This design was run with a modified .lib file in place of the original IHP SG13G2 PDK's. Gate delays, capacitances and power were changed (see the excerpt below), so these are not the results of the original IHP SG13G2. The PDK's .lef, .gds and wire RC files are unchanged.

$ cat config.mk
export PLATFORM = ihp-sg13g2
export DESIGN_NAME = mr_fetch
export DESIGN_NICKNAME = d
export VERILOG_FILES = /design/src/rtl/mr_fetch.sv
export SDC_FILE = /design/constraint.sdc
export NUM_CORES = 1
export LEC_CHECK = 0
export ABC_AREA = 1
export BUFFER_PORTS_ARGS = -buffer_cell sg13g2_buf_4
export CORE_UTILIZATION = 50
export DETAILED_ROUTE_END_ITERATION = 7
export LIB_FILES = /design/modified/sg13g2_stdcell_typ_1p20V_25C.lib
export PLACE_DENSITY = 0.78
export SYNTH_ARGS = -nofsm -noshare
export SYNTH_HDL_FRONTEND = slang
export SYNTH_SLANG_ARGS = --single-unit
$ cat constraint.sdc
create_clock -name clk -period 2 [get_ports clk]
set_input_delay 0.4 -clock clk [delete_from_list [all_inputs] [get_ports clk]]
set_output_delay 0.4 -clock clk [all_outputs]
set_load 0.05 [all_outputs]
$ cat src/rtl/mr_fetch.sv
// mr_fetch: sequential PC fetch, in-order imem request/response,
// fetch queue to decode with retire-slot allocation and flush redirect.
//
// Ports:
//   clk, rst                  clock, async active-high reset
//   imem_req_valid/ready/addr fetch request channel
//   imem_resp_valid/data      in-order response channel, no backpressure
//   wb_full, wb_next_id       retire queue status and free slot id
//   wb_inst_in, wb_inst_pc    retire slot allocation
//   flush_pipe_to_pc/flush_pc redirect from writeback
//   dec_valid/ready/inst/pc/id decode handshake and payload
module mr_fetch #(
  parameter int XLEN = 32,
  parameter int INSTID_BITS = 4,
  parameter logic [XLEN-1:0] RESET_PC = '0,
  parameter int FQ_DEPTH = 2
) (
  input  logic                   clk,
  input  logic                   rst,
  output logic                   imem_req_valid,
  input  logic                   imem_req_ready,
  output logic [XLEN-1:0]        imem_req_addr,
  input  logic                   imem_resp_valid,
  input  logic [31:0]            imem_resp_data,
  input  logic                   wb_full,
  input  logic [INSTID_BITS-1:0] wb_next_id,
  output logic                   wb_inst_in,
  output logic [XLEN-1:0]        wb_inst_pc,
  input  logic                   flush_pipe_to_pc,
  input  logic [XLEN-1:0]        flush_pc,
  output logic                   dec_valid,
  input  logic                   dec_ready,
  output logic [31:0]            dec_inst,
  output logic [XLEN-1:0]        dec_pc,
  output logic [INSTID_BITS-1:0] dec_id
);

  localparam int AW = (FQ_DEPTH > 1) ? $clog2(FQ_DEPTH) : 1;
  localparam int CW = $clog2(FQ_DEPTH + 1);
  localparam logic [CW-1:0] DEPTH_C = CW'(FQ_DEPTH);
  localparam logic [CW:0]   DEPTH_W = (CW+1)'(FQ_DEPTH);

  typedef struct packed {
    logic [31:0]     inst;
    logic [XLEN-1:0] pc;
  } fq_ent_t;

  fq_ent_t         fq_mem [FQ_DEPTH];
  logic [XLEN-1:0] rq_pc  [FQ_DEPTH];

  logic [XLEN-1:0] pc;
  logic [AW-1:0]   fq_head, fq_tail;
  logic [AW-1:0]   rq_head, rq_tail;
  logic [CW-1:0]   fq_count;
  logic [CW-1:0]   outstanding;
  logic [CW-1:0]   drop_cnt;
  logic [CW-1:0]   live;
  logic [CW:0]     credit;
  logic            can_req;
  logic            req_fire;
  logic            push;
  logic            pop;
  logic            unused_flush_lsb;

  assign unused_flush_lsb = ^flush_pc[1:0];

  // Credit counts live requests as already occupying a queue slot,
  // so a returning word always has room.
  always_comb begin
    live    = outstanding - drop_cnt;
    credit  = {1'b0, live} + {1'b0, fq_count};
    can_req = (credit < DEPTH_W) && (outstanding < DEPTH_C);
  end

  assign imem_req_valid = !rst && can_req && !flush_pipe_to_pc;
  assign imem_req_addr  = pc;
  assign req_fire       = imem_req_valid && imem_req_ready;

  assign push = imem_resp_valid && !flush_pipe_to_pc
             && (drop_cnt == '0);

  assign dec_valid  = (fq_count != '0) && !wb_full
                   && !flush_pipe_to_pc;
  assign dec_inst   = fq_mem[fq_head].inst;
  assign dec_pc     = fq_mem[fq_head].pc;
  assign dec_id     = wb_next_id;
  assign pop        = dec_valid && dec_ready;
  assign wb_inst_in = pop;
  assign wb_inst_pc = dec_pc;

  // Storage only; validity is carried by the reset pointers.
  always_ff @(posedge clk) begin
    if (req_fire)
      rq_pc[rq_tail] <= pc;
    if (push)
      fq_mem[fq_tail] <= '{inst: imem_resp_data,
                           pc:   rq_pc[rq_head]};
  end

  always_ff @(posedge clk or posedge rst) begin
    if (rst) begin
      pc          <= RESET_PC;
      fq_head     <= '0;
      fq_tail     <= '0;
      fq_count    <= '0;
      rq_head     <= '0;
      rq_tail     <= '0;
      outstanding <= '0;
      drop_cnt    <= '0;
    end else begin
      if (req_fire) begin
        pc      <= pc + XLEN'(4);
        rq_tail <= rq_tail + AW'(1);
      end
      // The request PC FIFO tracks doomed requests too, so it
      // keeps popping on every response across flushes.
      if (imem_resp_valid)
        rq_head <= rq_head + AW'(1);
      unique case ({req_fire, imem_resp_valid})
        2'b10:   outstanding <= outstanding + CW'(1);
        2'b01:   outstanding <= outstanding - CW'(1);
        default: ;
      endcase
      if (flush_pipe_to_pc) begin
        pc       <= {flush_pc[XLEN-1:2], 2'b00};
        drop_cnt <= outstanding - CW'(imem_resp_valid);
        fq_head  <= '0;
        fq_tail  <= '0;
        fq_count <= '0;
      end else begin
        if (imem_resp_valid && (drop_cnt != '0))
          drop_cnt <= drop_cnt - CW'(1);
        if (push)
          fq_tail <= fq_tail + AW'(1);
        if (pop)
          fq_head <= fq_head + AW'(1);
        unique case ({push, pop})
          2'b10:   fq_count <= fq_count + CW'(1);
          2'b01:   fq_count <= fq_count - CW'(1);
          default: ;
        endcase
      end
    end
  end

endmodule

$ cat ihp-sg13g2_excerpts/config.mk
# Some lines of ihp-sg13g2/config.mk
# A value set with ?= is a default, which the design's own settings replace.
export DONT_USE_CELLS += \
sg13g2_lgcp_1 \
sg13g2_sighold \
sg13g2_slgcp_1 \
sg13g2_dfrbp_2
export IO_PLACER_V ?= Metal2
export IO_PLACER_H ?= Metal3
export MIN_ROUTING_LAYER    ?= Metal2
export MAX_ROUTING_LAYER    ?= Metal5
$ cat ihp-sg13g2_excerpts/tech.lef
# Some lines of ihp-sg13g2/lef/sg13g2_tech.lef
LAYER Metal1
  TYPE ROUTING ;
  DIRECTION HORIZONTAL ;
  PITCH 0.42 ;
  WIDTH 0.16 ;
END Metal1
LAYER Metal2
  TYPE ROUTING ;
  DIRECTION VERTICAL ;
  PITCH 0.48 ;
  WIDTH 0.20 ;
END Metal2
LAYER Metal3
  TYPE ROUTING ;
  DIRECTION HORIZONTAL ;
  PITCH 0.42 ;
  WIDTH 0.20 ;
END Metal3
LAYER Metal4
  TYPE ROUTING ;
  DIRECTION VERTICAL ;
  PITCH 0.48 ;
  WIDTH 0.20 ;
END Metal4
LAYER Metal5
  TYPE ROUTING ;
  DIRECTION HORIZONTAL ;
  PITCH 0.42 ;
  WIDTH 0.20 ;
END Metal5
# Some lines of ihp-sg13g2/lef/sg13g2_stdcell.lef
SITE CoreSite
  CLASS CORE ;
  SIZE 0.48 BY 3.78 ;
END CoreSite
$ cat ihp-sg13g2_excerpts/setRC.tcl
# Some lines of ihp-sg13g2/setRC.tcl
# Resistance in kohm and capacitance in pF, per um of wire. Final timing uses extracted values instead.
set_layer_rc -layer Metal2 -resistance 2.53519E-03 -capacitance 1.69121E-04
set_layer_rc -layer Metal3 -resistance 1.54329E-03 -capacitance 1.82832E-04
set_layer_rc -layer Metal4 -resistance 6.31424E-04 -capacitance 1.66454E-04
set_layer_rc -layer Metal5 -resistance 6.84051E-04 -capacitance 8.57431E-05
set_wire_rc -signal -resistance 2.07259E-03 -capacitance 1.73072E-04
set_wire_rc -clock -resistance 2.48603E-03 -capacitance 1.44812E-04
$ cat ihp-sg13g2_excerpts/modified/cells.lib
/* Modified .lib (not the original IHP SG13G2 values) */
/* Excerpt of the modified library that the flow read. Cells: for some kinds of gate, the type with
   the most instances after synthesis (run 1). Some cells of the worst setup path after synthesis
   (run 1) are included. Some of that path's arcs have their delay table, with only the index points
   near the path's slews and loads. Of an arc's conditions, only those that set its delay on the
   path are kept. The other tables are samples, cut to their first index points. Other cells,
   attributes and tables are omitted. */
/* /design/modified/sg13g2_stdcell_typ_1p20V_25C.lib (modified) */
library (sg13g2_stdcell_typ_1p20V_25C) {
  delay_model : table_lookup;
  capacitive_load_unit (1,pf);
  leakage_power_unit : "1pW";
  time_unit : "1ns";
  voltage_unit : "1V";
  nom_voltage : 1.2;
  power_lut_template (POWER_7x7ds1) {
    variable_1 : input_transition_time;
    variable_2 : total_output_net_capacitance;
  }
  lu_table_template (TIMING_DELAY_7x7ds1) {
    variable_1 : input_net_transition;
    variable_2 : total_output_net_capacitance;
  }
  power_lut_template (passive_POWER_7x1ds1) {
    variable_1 : input_transition_time;
  }
  cell (sg13g2_a21oi_1) {
    area : 9.072;
    cell_leakage_power : 44.646;
    pin (Y) {
      direction : "output";
      function : "!((A1*A2)+B1)";
      internal_power () {
        related_pin : "B1";
        rise_power (POWER_7x7ds1) {
          index_1 ("0.0186, 0.0966, 0.174");
          index_2 ("0.001, 0.0234, 0.039");
          values ( \
            "0.00271188, 0.00325296, 0.00320304", \
            "0.00264, 0.00295201, 0.00301009", \
            "0.00282622, 0.00285944, 0.0029314" \
          );
        }
      }
    }
    pin (A1) {
      direction : "input";
      capacitance : 0.00280295;
    }
    pin (A2) {
      direction : "input";
      capacitance : 0.00283603;
    }
    pin (B1) {
      direction : "input";
      capacitance : 0.00267681;
    }
  }
  cell (sg13g2_a22oi_1) {
    area : 10.8486;
    pin (Y) {
      direction : "output";
      function : "!((A1*A2)+(B1*B2))";
      timing () {
        related_pin : "B2";
        timing_sense : negative_unate;
        timing_type : combinational;
        when : "(A1 * !A2)";
        cell_rise (TIMING_DELAY_7x7ds1) {
          index_1 ("0.0186, 0.0966");
          index_2 ("0.001, 0.0234, 0.039");
          values ( \
            "0.061096, 0.226615, 0.339173", \
            "0.0958979, 0.270816, 0.38381" \
          );
        }
      }
    }
    pin (A1) {
      direction : "input";
      capacitance : 0.00288636;
    }
    pin (A2) {
      direction : "input";
      capacitance : 0.00287899;
    }
    pin (B1) {
      direction : "input";
      capacitance : 0.00282522;
    }
    pin (B2) {
      direction : "input";
      capacitance : 0.00280431;
    }
  }
  cell (sg13g2_buf_1) {
    area : 7.2576;
    cell_leakage_power : 46.3331;
    pin (X) {
      direction : "output";
      function : "A";
      timing () {
        related_pin : "A";
        timing_sense : positive_unate;
        timing_type : combinational;
        cell_fall (TIMING_DELAY_7x7ds1) {
          index_1 ("0.0186, 0.0966, 0.174, 0.3294");
          index_2 ("0.001, 0.0234, 0.039");
          values ( \
            "0.0521713, 0.106812, 0.141346", \
            "0.0846265, 0.140715, 0.175314", \
            "0.104367, 0.161829, 0.196537", \
            "0.131398, 0.192643, 0.227256" \
          );
        }
      }
    }
    pin (A) {
      direction : "input";
      capacitance : 0.00312348;
    }
  }
  cell (sg13g2_dfrbpq_1) {
    area : 48.9888;
    cell_leakage_power : 260.363;
    pin (Q) {
      direction : "output";
      function : "IQ";
      timing () {
        related_pin : "CLK";
        timing_sense : non_unate;
        timing_type : rising_edge;
        cell_rise (TIMING_DELAY_7x7ds1) {
          index_1 ("0.0186, 0.0966");
          index_2 ("0.001, 0.0234");
          values ( \
            "0.196953, 0.279161", \
            "0.244293, 0.327225" \
          );
        }
      }
    }
    pin (CLK) {
      direction : "input";
      capacitance : 0.00285277;
      internal_power () {
        rise_power (passive_POWER_7x1ds1) {
          index_1 ("0.0186, 0.0966");
          values ( \
            "0.0164597, 0.0158841" \
          );
        }
      }
    }
    pin (D) {
      direction : "input";
      capacitance : 0.00146221;
    }
    pin (RESET_B) {
      direction : "input";
      capacitance : 0.00523926;
    }
    ff (IQ,IQN) {
      clear : "RESET_B'";
      clocked_on : "CLK";
      next_state : "D";
    }
  }
  cell (sg13g2_inv_1) {
    area : 5.4432;
    cell_leakage_power : 27.0914;
    pin (Y) {
      direction : "output";
      function : "!(A)";
      timing () {
        related_pin : "A";
        timing_sense : negative_unate;
        timing_type : combinational;
        cell_rise (TIMING_DELAY_7x7ds1) {
          index_1 ("0.0186, 0.0966");
          index_2 ("0.001, 0.0234, 0.039, 0.0648, 0.108, 0.18, 0.3");
          values ( \
            "0.0217986, 0.0899907, 0.135825, 0.211486, 0.338039, 0.549263, 0.900462", \
            "0.0422234, 0.135022, 0.182683, 0.258588, 0.385255, 0.597361, 0.947864" \
          );
        }
      }
    }
    pin (A) {
      direction : "input";
      capacitance : 0.00384238;
    }
  }
  cell (sg13g2_mux2_1) {
    area : 18.144;
    cell_leakage_power : 150.267;
    pin (X) {
      direction : "output";
      function : "(!S*A0)+(S*A1)";
      timing () {
        related_pin : "A0";
        timing_sense : positive_unate;
        timing_type : combinational;
        cell_rise (TIMING_DELAY_7x7ds1) {
          index_1 ("0.0186, 0.0966, 0.174");
          index_2 ("0.001, 0.0234, 0.039");
          values ( \
            "0.0894269, 0.169364, 0.21961", \
            "0.129626, 0.209939, 0.260294", \
            "0.156981, 0.238305, 0.288822" \
          );
        }
      }
      internal_power () {
        related_pin : "S";
        rise_power (POWER_7x7ds1) {
          index_1 ("0.0186, 0.0966, 0.174");
          index_2 ("0.001, 0.0234, 0.039");
          values ( \
            "0.0106198, 0.0110651, 0.0110973", \
            "0.010513, 0.0109357, 0.011004", \
            "0.0104764, 0.0108163, 0.0108884" \
          );
        }
      }
    }
    pin (A0) {
      direction : "input";
      capacitance : 0.00264152;
    }
    pin (A1) {
      direction : "input";
      capacitance : 0.00274038;
    }
    pin (S) {
      direction : "input";
      capacitance : 0.00479779;
    }
  }
  cell (sg13g2_nand2_1) {
    area : 7.2576;
    cell_leakage_power : 43.0602;
    pin (Y) {
      direction : "output";
      function : "!(A*B)";
      timing () {
        related_pin : "A";
        timing_sense : negative_unate;
        timing_type : combinational;
        cell_fall (TIMING_DELAY_7x7ds1) {
          index_1 ("0.3294, 0.6408, 1.263");
          index_2 ("0.001, 0.0234");
          values ( \
            "0.0775006, 0.239154", \
            "0.100661, 0.315944", \
            "0.132919, 0.426268" \
          );
        }
      }
      timing () {
        related_pin : "B";
        timing_sense : negative_unate;
        timing_type : combinational;
        cell_fall (TIMING_DELAY_7x7ds1) {
          index_1 ("0.0966, 0.174");
          index_2 ("0.001, 0.0234, 0.039");
          values ( \
            "0.0555158, 0.153506, 0.213461", \
            "0.0687932, 0.182614, 0.245522" \
          );
        }
      }
    }
    pin (A) {
      direction : "input";
      capacitance : 0.00259734;
    }
    pin (B) {
      direction : "input";
      capacitance : 0.00268031;
    }
  }
  cell (sg13g2_nor2_1) {
    area : 7.2576;
    cell_leakage_power : 53.9003;
    pin (Y) {
      direction : "output";
      function : "!(A+B)";
      timing () {
        related_pin : "B";
        timing_sense : negative_unate;
        timing_type : combinational;
        cell_fall (TIMING_DELAY_7x7ds1) {
          index_1 ("0.0186, 0.0966");
          index_2 ("0.001, 0.0234");
          values ( \
            "0.0149183, 0.0501436", \
            "0.0293736, 0.0814511" \
          );
        }
      }
    }
    pin (A) {
      direction : "input";
      capacitance : 0.00276702;
    }
    pin (B) {
      direction : "input";
      capacitance : 0.00265634;
    }
  }
  cell (sg13g2_nor4_1) {
    area : 10.8864;
    pin (Y) {
      direction : "output";
      function : "!(A+B+C+D)";
      timing () {
        related_pin : "C";
        timing_sense : negative_unate;
        timing_type : combinational;
        cell_rise (TIMING_DELAY_7x7ds1) {
          index_1 ("0.0966, 0.174, 0.3294");
          index_2 ("0.039, 0.0648, 0.108");
          values ( \
            "0.390547, 0.596874, 0.941888", \
            "0.407291, 0.614039, 0.959324", \
            "0.442109, 0.648849, 0.996894" \
          );
        }
      }
    }
    pin (A) {
      direction : "input";
      capacitance : 0.00271794;
    }
    pin (B) {
      direction : "input";
      capacitance : 0.00273273;
    }
    pin (C) {
      direction : "input";
      capacitance : 0.00270482;
    }
    pin (D) {
      direction : "input";
      capacitance : 0.00257766;
    }
  }
  cell (sg13g2_o21ai_1) {
    area : 9.072;
    cell_leakage_power : 88.648;
    pin (Y) {
      direction : "output";
      function : "!((A1+A2)*B1)";
      timing () {
        related_pin : "A1";
        timing_sense : negative_unate;
        timing_type : combinational;
        cell_rise (TIMING_DELAY_7x7ds1) {
          index_1 ("0.0186, 0.0966");
          index_2 ("0.001, 0.0234");
          values ( \
            "0.0795414, 0.266116", \
            "0.113464, 0.304678" \
          );
        }
      }
    }
    pin (A1) {
      direction : "input";
      capacitance : 0.00428187;
    }
    pin (A2) {
      direction : "input";
      capacitance : 0.00424256;
    }
    pin (B1) {
      direction : "input";
      capacitance : 0.00407623;
    }
  }
  cell (sg13g2_tiehi) {
    area : 7.2576;
    cell_leakage_power : 37.1623;
    pin (L_HI) {
      direction : "output";
      function : "1";
    }
  }
  cell (sg13g2_xnor2_1) {
    area : 14.5152;
    cell_leakage_power : 124.651;
    pin (Y) {
      direction : "output";
      function : "!(A^B)";
      timing () {
        related_pin : "A";
        timing_sense : non_unate;
        timing_type : combinational;
        cell_rise (TIMING_DELAY_7x7ds1) {
          index_1 ("0.0186, 0.0966, 0.174");
          index_2 ("0.001, 0.0234");
          values ( \
            "0.0522203, 0.178958", \
            "0.0786603, 0.20984", \
            "0.0950853, 0.236512" \
          );
        }
      }
    }
    pin (A) {
      direction : "input";
      capacitance : 0.00719589;
    }
    pin (B) {
      direction : "input";
      capacitance : 0.00651304;
    }
  }
}
Results with the modified .lib:
After elaboration in Yosys (flattened, before gate mapping):

Memories as Yosys holds them, arrays and structs flattened.
Index checks and enable logic that the tools add are counted.

* register bits: 42
* latch bits: 0
* memory bits (writable): 192
* bits in read-only memories: 0
* output and inout bits: 135
* word-level logic and storage cells: 66
* memories: 2

* add/sub/neg operators: 13
* multipliers: 0
* div/mod/pow operators: 0
* magnitude comparators: 2
* equal/unequal tests: 4
* shift operators: 0
* muxes and demuxes: 15
* bitwise gates (word level): 0
* reduce and logical (&&, ||, !) cells: 22

Memories
* fq_mem: words 2, width 64, rd ports 1, clocked after Yosys merged registers in 0, wr ports 1, line 48 `fq_ent_t fq_mem [FQ_DEPTH];`
* rq_pc: words 2, width 32, rd ports 1, clocked after Yosys merged registers in 0, wr ports 1, line 49 `logic [XLEN-1:0] rq_pc [FQ_DEPTH];`

Operators by type and width (number)
* 32-bit two-way mux: 2
* 32-bit by 3-bit adder with 32-bit output, second input constant: 1
* 2-bit nonzero test: 7
* 1-bit logical AND: 10
* 1-bit two-way mux: 8
* 2-bit case mux with 2 select lines: 2
* 2-bit two-way mux: 3
* 2-bit by 1-bit subtractor with 2-bit output, second input constant: 3
* 1-bit adder, second input constant: 4
* 2-bit by 1-bit adder with 2-bit output, second input constant: 2
* 2-bit by 1-bit equality test with 1-bit output, second input constant: 2
* 2-bit equality test, second input constant: 2
* 2-bit by 2-bit adder with 3-bit output: 1
* 1-bit logical NOT: 3
* 3-bit by 2-bit less-than comparator with 1-bit output, second input constant: 1
* 3-bit nonzero test: 1
* 2-bit logical NOT: 1
* 2-bit less-than comparator, second input constant: 1
* 2-bit by 1-bit subtractor with 2-bit output: 1
* 2-bit subtractor: 1

Longest topological paths before layout:

Gate-level depths: netlist (run 1).

* depth after elaboration: 9
* gate-level depth with buffers: 17

Worst setup path before layout (run 1):

No wires, ideal clock.

* path type: input port to flip-flop
* start: input port rst
* end: register pc[17], in the netlist imem_req_addr[17]
* library setup time: 0.154 ns
* arrival time: 2.526 ns
* data required time: 1.846 ns
* path slack: -0.679 ns
* cell stages on the path: 11
* path through: inv_1 -> nand3b_1 -> nor4_1 -> nand2_1 -> buf_1 -> inv_1 -> nor2_1 -> buf_1 -> buf_1 -> a22oi_1 -> nand2_1

* longest elaborated chain between the ends: 5

Ends and longest elaborated chain
* from (decl): line 19 `input logic rst,`
* 1-bit logical NOT (no source line)
* 1-bit logical AND (2 in series): line 75 `assign imem_req_valid = !rst && can_req && !flush_pipe_to_pc;`
* via imem_req_valid: line 20 `output logic imem_req_valid,`
* 1-bit logical AND: line 77 `assign req_fire = imem_req_valid && imem_req_ready;`
* 2-bit nonzero test (no source line)
* to (signal assigned): line 112 `pc <= pc + XLEN'(4);`
* to (signal assigned): line 125 `pc <= {flush_pc[XLEN-1:2], 2'b00};`
* to (decl): line 51 `logic [XLEN-1:0] pc;`

The timed path passes the listed nets, and every way through them passes these cells.
A chain may end at the register's enable or synchronous reset.

Worst setup path after layout (run 1):

* start: register pc[5], in the netlist imem_req_addr[5]
* end: register pc[29], in the netlist imem_req_addr[29]

* longest elaborated chain between the ends: 3

Ends and longest elaborated chain
* 32-bit by 3-bit adder with 32-bit output: line 112
* 32-bit two-way mux: line 111 `if (req_fire) begin`
* 32-bit two-way mux: line 124 `if (flush_pipe_to_pc) begin`

No other way between the ends. The select of a mux whose other input is x is not followed.

The excerpt's cells in the synthesized netlist (run 1):

Cells by type
* dfrbpq_1: number 224, area 10973.5 um2
* nor2_1: number 221, area 1603.9 um2
* a21oi_1: number 186, area 1687.4 um2
* inv_1: number 121, area 658.6 um2
* buf_1: number 103, area 747.5 um2
* mux2_1: number 93, area 1687.4 um2
* nand2_1: number 40, area 290.3 um2
* a22oi_1: number 26, area 282.1 um2
* o21ai_1: number 16, area 145.2 um2
* xnor2_1: number 10, area 145.2 um2
* nor4_1: number 1, area 10.9 um2
* tiehi: number 1, area 7.3 um2
* other types (17): number 62, area 709.4 um2
* all cells: number 1104, area 18948.6 um2

Slew, load and delay along the worst setup path after synthesis (run 1):

No wires, ideal clock.

* path type: input port to flip-flop
* arrival at the input port: 0.4000 ns

Arcs
* inv_1: timing arc A to Y, edges fall to rise, input slew 0.0000 ns, output load 0.2128 pF, arc delay 0.6338 ns
* nand3b_1: timing arc C to Y, edges rise to fall, input slew 0.9128 ns, output load 0.0027 pF, arc delay 0.1782 ns
* nor4_1: timing arc C to Y, edges fall to rise, input slew 0.1272 ns, output load 0.0526 pF, arc delay 0.5063 ns
* nand2_1: timing arc A to Y, edges rise to fall, input slew 0.6200 ns, output load 0.0031 pF, arc delay 0.1188 ns
* buf_1: timing arc A to X, edges fall to fall, input slew 0.1024 ns, output load 0.0284 pF, arc delay 0.1534 ns
* inv_1: timing arc A to Y, edges fall to rise, input slew 0.0943 ns, output load 0.0059 pF, arc delay 0.0617 ns
* nor2_1: timing arc B to Y, edges rise to fall, input slew 0.0494 ns, output load 0.0062 pF, arc delay 0.0303 ns
* buf_1: timing arc A to X, edges fall to fall, input slew 0.0342 ns, output load 0.0286 pF, arc delay 0.1252 ns
* buf_1: timing arc A to X, edges fall to fall, input slew 0.0945 ns, output load 0.0271 pF, arc delay 0.1480 ns
* a22oi_1: timing arc B2 to Y, edges fall to rise, input slew 0.0904 ns, output load 0.0028 pF, arc delay 0.1070 ns
* nand2_1: timing arc B to Y, edges rise to fall, input slew 0.1268 ns, output load 0.0015 pF, arc delay 0.0629 ns

* arrival time: 2.5255 ns
* data required time: 1.8462 ns
* path slack: -0.6793 ns

Results with the modified .lib:
==> results.yml, run 1 <==
worst_setup_path:
  start_kind: "flop"
  cp_max_fo: 4
  cp_cell_sequence: "inv_4 -> nor4_2 -> nand3_1 -> nor4_2 -> nand3_1 -> nor4_2 -> nand2_2 -> nor4_2 -> nand2_2 -> nor4_2 -> nand2_2 -> nor2_2 -> nand2_2 -> nand2_2 -> nand3_1 -> nand2_1"
  arrival_ps: 2080
  slowest_stage: "dfrbpq_2"
  slowest_delay_ps: 260
  critPathKind: "reg2reg"
  worstSetupEndpointType: "flop"
  cp_data_required_time_ps: 2180
  rr_worst_depth: 16
detailed_routing:
  finalWirelength_mm: 36.3
  ant_nets: 0
  viasPerCell: 5.29
  wl_per_cell_um: 23.7
  drtIter0Drc: 339
  firstDrtPassIters: 5
  drc: 0
  via_count: 8109
place:
  gp_congestion: 0.518
  place_hpwl_mm: 29.1
  portBuffers: 193
  dpl.cell_count: 1486
  dp_slack_ps: -49.4
grt:
  grt_max_degree: 9
  grt.total_usage: 0.0888
  antenna_found_initial: 0
  globalRouteOverflowTotal: 0
  grt_pass1_wl_mm: 56.0
  grt_pass1_vias: 8466
floorplanning:
  core_area_mm2: 0.0375
  io_pins: 210
  rows: 51
  fp.dieH_um: 230
  num_tap_cells: 0
  start_util: 0.506
  die_area_mm2: 0.0528
  die_x_um: 230
hold_path:
  hp-class: "in2reg"
  holdPathStages: 2
clock_network:
  cts_sinks: 224
  root_buffer: "buf_8"
  cts-htree-levels: 2
  clkLatencyLatePin_ps: 330
  clk_path_buf_depth: 3
  cts_tree: "built"
  clk_pin_slew_ps: 30
  cts_made_buffers: 33
timing:
  slew-limit-headroom: 0.884
  tightest_slew_ps: 291
  period_share: 0.950
  period_needed_ps: 1900
  rsz0062_at_grt: "true"
  drv_fanout: 0
  finalSetupViolCount: 0
  fin_skew_ps: 5.25
  worst_slack_ps: 99.1
  fmax_ghz: 0.526
  slew_violations: 0
  holdWs_ps: 228
  timing_hold_violations_final: 0
  tns_ps: 0
cells_and_area:
  fin_cells: 1533
  diodes: 0
  regArea_mm2: 0.0110
  final_cell_mix: "221 x nor2_1, 220 x dfrbpq_1, 196 x buf_4"
  drive_gt1_frac: 0.176
  fill_cells: 1811
  final_net_count: 1610
  final_common_cell: "nor2_1"
  multiInputGateArea_mm2: 0.00654
  syn_to_final_growth_pct: 30.4
logic_synthesis:
  synth_cell_types: 29
  ys_seq_area_frac: 0.579
  synthCells: 1104
  syn_area_mm2: 0.0189
  yosysWarnings: 1
  avgSynthCellArea_um2: 17.2
  ys_ff_latch: 224
  ys.flop_type: "dfrbpq_1"
pwr:
  power.leakage_nw: 573
  peakVddDrop_mv: 15.8
  pwr_density_cell_mw_per_mm2: 915
outcome:
  status: "finished clean"
run:
  max_cap_viol_count: 0
## synth_stat cells, types with 10 or more instances
| library cell | number | area [µm²] |
|---|---|---|
| dfrbpq_1 | 224 | 11000 |
| a22oi_1 | 26 | 282 |
| nand2_1 | 40 | 290 |
| a21oi_1 | 186 | 1690 |
| xnor2_1 | 10 | 145 |
| inv_1 | 121 | 659 |
| nor2_1 | 221 | 1600 |
| o21ai_1 | 16 | 145 |
| buf_1 | 103 | 748 |
| mux2_1 | 93 | 1690 |
| nand3_1 | 19 | 172 |
## cell families (layout without fill, tap and decap cells)
group                     count (synthesis)  count (layout)  share of synthesized area
buffers and inverters                   228             469                     0.0764
and+or+nand+nor                         311             311                      0.129
other                                     2             190                   0.000766
DFF                                     224             224                      0.579
muxes                                    93              93                     0.0891
AOI/OAI and AO/OA                       232             232                      0.115
xor gates and xnor gates                 14              14                     0.0107
## worst paths after layout
kind | end | startpoint | slack [ps]
min reg2reg | rq_pc[1][27] | rq_pc[1][27] | 340
min in group asynchronous | imem_req_addr[17] | rst | 330
max reg2reg | imem_req_addr[29] | imem_req_addr[5] | 100
max | imem_req_addr[29] | imem_req_addr[5] | 100
max in group asynchronous | imem_req_addr[2] | rst | 690
min | rq_head | imem_resp_valid | 230
## what timing repair did
item                                    4_1_cts  5_1_grt
hold buffers                                  0        0
pin swaps                                     1       10
endpoints found under the setup margin        6       45
resized for setup                             0       13
setup buffers                                 1       13
## worst max-delay path: cells and delay by family (launching register included)
kind | cells | cell delay [ps]
buffers and inverters | 1 | 50
flip-flops | 1 | 260
AND/OR/NAND/NOR | 15 | 1450
## sequential cells by signal (all words and copies together) (netlist names)
signal	flops
fq_mem	124
rq_pc	60
imem_req_addr	30
drop_cnt	2
fq_count	2
outstanding	2
fq_head	1
fq_tail	1
rq_head	1
rq_tail	1
## per-layer routing
metal / global-route usage / vias to the layer above / routed length [µm]
Metal4: 0.00116 / 0 / 834
Metal5: 0 / - / 0
Metal1: - / 4418 / -
Metal3: 0.134 / 113 / 14800
Metal2: 0.230 / 3578 / 20600
## layout make-up
type,instances,area share
Sequential cell,224,0.444
Inverter,123,0.0278
Multi-Input combinational cell,650,0.265
Clock buffer,33,0.0562
Tie cell,190,0.0558
Timing Repair Buffer,313,0.151
## where the power goes
group | total (mW) | switching, mW | internal [mW]
clock | 3.34 | 1.38 | 1.96
combinational | 5.82 | 3.43 | 2.39
sequential | 13.5 | 0.607 | 12.8
total | 22.6 | 5.42 | 17.2
## metrics by stage
stage	utilization	instance area, µm²	power [mW]
2_1_floorplan	-	20300	17.5
3_3_place_gp	0.619	23200	19.2
3_5_place_dp	0.619	23200	19.4
4_1_cts	0.656	24600	22.7
5_1_grt	0.659	24700	23.4
6_report	0.659	24700	22.6
(Power assumes the default switching activity.)
==> run 2, diff against run 1 <==
--- a/config.mk
+++ b/config.mk
@@ -10,6 +10,7 @@
 export CORE_UTILIZATION = 50
 export DETAILED_ROUTE_END_ITERATION = 7
 export LIB_FILES = /design/modified/sg13g2_stdcell_typ_1p20V_25C.lib
+export MAX_ROUTING_LAYER = Metal4
 export PLACE_DENSITY = 0.78
 export SYNTH_ARGS = -nofsm -noshare
 export SYNTH_HDL_FRONTEND = slang
Results with the modified .lib:
==> run 2 against run 1 <==
Count of clock-buffer cells in the layout is the same. Non-clock buffer count did not move. Cell count stayed put. Power is essentially flat. Cell area stayed put. Setup slack worse by 2.0 ps. Core utilization unchanged.
==> results.yml, run 2 (synthesis results as in run 1) <==
worst_setup_path:
  endpoint: "imem_req_addr[29]"
  rr_worst_depth: 16
  start_kind: "flop"
  worstSetupEndpointType: "flop"
  cp_data_required_time_ps: 2180
  reg2reg_to: "imem_req_addr[29]"
  arrival_ps: 2090
  cp_max_fo: 4
  r2r_start: "imem_req_addr[5]"
  crit_start: "imem_req_addr[5]"
  critPathKind: "reg2reg"
  r2r_slack_ps: 100
pwr:
  p_clk_frac: 0.148
  pwr-share-seq: 0.595
  switching_power_mw: 5.42
  pwr_density_cell_mw_per_mm2: 916
  power.leakage_nw: 573
  power.internal_mw: 17.2
  peakVddDrop_mv: 15.6
  combPwrFrac: 0.257
  power.total_mw: 22.6
  swShare: 0.240
detailed_routing:
  ant_nets: 0
  finalWirelength_mm: 36.4
  viasPerCell: 5.28
  via_count: 8088
  drtIter0Drc: 336
  drc: 0
  wl_per_cell_um: 23.7
  firstDrtPassIters: 4
timing:
  rsz0062_at_grt: "true"
  fin_skew_ps: 3.48
  drv_fanout: 0
  timing_hold_violations_final: 0
  period_needed_ps: 1900
  worst_slack_ps: 97.1
  finalSetupViolCount: 0
  fmax_ghz: 0.526
  tightest_slew_ps: 301
  slew_violations: 0
  slew-limit-headroom: 0.880
  period_share: 0.951
  holdWs_ps: 227
grt:
  grt.total_usage: 0.123
  antenna_found_initial: 0
  grt_pass1_vias: 8521
  globalRouteOverflowTotal: 0
  grt_pass1_wl_mm: 56.1
  grt_max_degree: 9
place:
  gp_congestion: 0.645
  dpl.cell_count: 1486
  portBuffers: 193
  place_hpwl_mm: 29.1
  post_dp_cell_area_mm2: 0.0232
  dp_slack_ps: -49.4
clock_network:
  clk_path_buf_depth: 3
  root_buffer: "buf_8"
  clkLatencyLatePin_ps: 330
  cts-htree-levels: 2
  cts_sinks: 224
  cts_made_buffers: 33
  hold_buffers: 0
  clk_pin_slew_ps: 30
  cts_tree: "built"
floorplanning:
  core_area_mm2: 0.0375
  num_tap_cells: 0
  die_area_mm2: 0.0528
  rows: 51
  io_pins: 210
  start_util: 0.506
  die_x_um: 230
  fp.dieH_um: 230
cells_and_area:
  drive_gt1_frac: 0.176
  finish.instance_area_mm2: 0.0247
  final_net_count: 1610
  fin_cells: 1533
  largest_reg_flops: 124
  syn_to_final_growth_pct: 30.4
  final_common_cell: "nor2_1"
  final_cell_mix: "221 x nor2_1, 220 x dfrbpq_1, 196 x buf_4"
  diodes: 0
  fill_cells: 1811
  largest-register: "fq_mem"
hold_path:
  hp-class: "in2reg"
run:
  max_cap_viol_count: 0
outcome:
  status: "finished clean"
-- run 2: through the flow --
stage,utilization,setup TNS [ps]
2_1_floorplan,-,0
3_3_place_gp,0.619,0
3_5_place_dp,0.619,-248
4_1_cts,0.656,0
5_1_grt,0.659,-615
6_report,0.659,0
-- run 2: power groups by stage --
stage | registers, mW | logic (mW) | clock network (mW)
global placement | 13.5 | 5.72 | 0
global route | 13.6 | 6.29 | 3.53
detailed placement | 13.5 | 5.85 | 0
CTS | 13.5 | 5.88 | 3.37
floorplan | 13.5 | 4.00 | 0
finish | 13.5 | 5.82 | 3.35
-- run 2: repair_timing --
| item | 4_1_cts | 5_1_grt |
|---|---|---|
| setup buffers | 1 | 13 |
| endpoints found under the hold margin | 0 | 0 |
| setup endpoints to repair | 6 | 45 |
| pin swaps | 1 | 10 |
| gates resized for setup | 0 | 13 |
-- run 2: worst max-delay path, stage by stage (launching register included) --
cell and delay [ps]:
dfrbpq_2 260, inv_4 50, nor4_2 100, nand3_1 140
nor4_2 130, nand3_1 160, nor4_2 150, nand2_2 80
nor4_2 130, nand2_2 80, nor4_2 90, nand2_2 80
nor2_2 90, nand2_2 70, nand2_2 30, nand3_1 60
nand2_1 40
-- run 2: metal layers --
layer	GRT usage	wire [µm]	vias to the layer above
Metal4	0.00116	713	0
Metal2	0.231	20900	3572
Metal3	0.133	14700	102
Metal1	-	-	4414
Metal5	-	0	-
-- run 2: area by class of cell --
type / instances / area, µm² / share of cell area
sequential: 224 / 11000 / 0.444
tie: 190 / 1380 / 0.0558
clock buffer: 33 / 1390 / 0.0562
multi-input combinational: 650 / 6540 / 0.265
timing repair buffer: 313 / 3730 / 0.151
inverter: 123 / 688 / 0.0278
-- run 2: how the worst min path moves through the flow --
| stage | depth (start not counted) | from | end | slack, ps |
|---|---|---|---|---|
| 4_1_cts | 2 | imem_resp_valid | rq_head | 210 |
| 3_3_place_gp | 2 | fq_mem[1][39] | fq_mem[1][39] | 330 |
| 6_report | 2 | imem_resp_valid | rq_head | 230 |
| 3_5_place_dp | 2 | fq_mem[0][46] | fq_mem[0][46] | 330 |
| 5_1_grt | 2 | imem_resp_valid | rq_head | 200 |
| 2_1_floorplan | 2 | fq_mem[0][32] | fq_mem[0][32] | 320 |
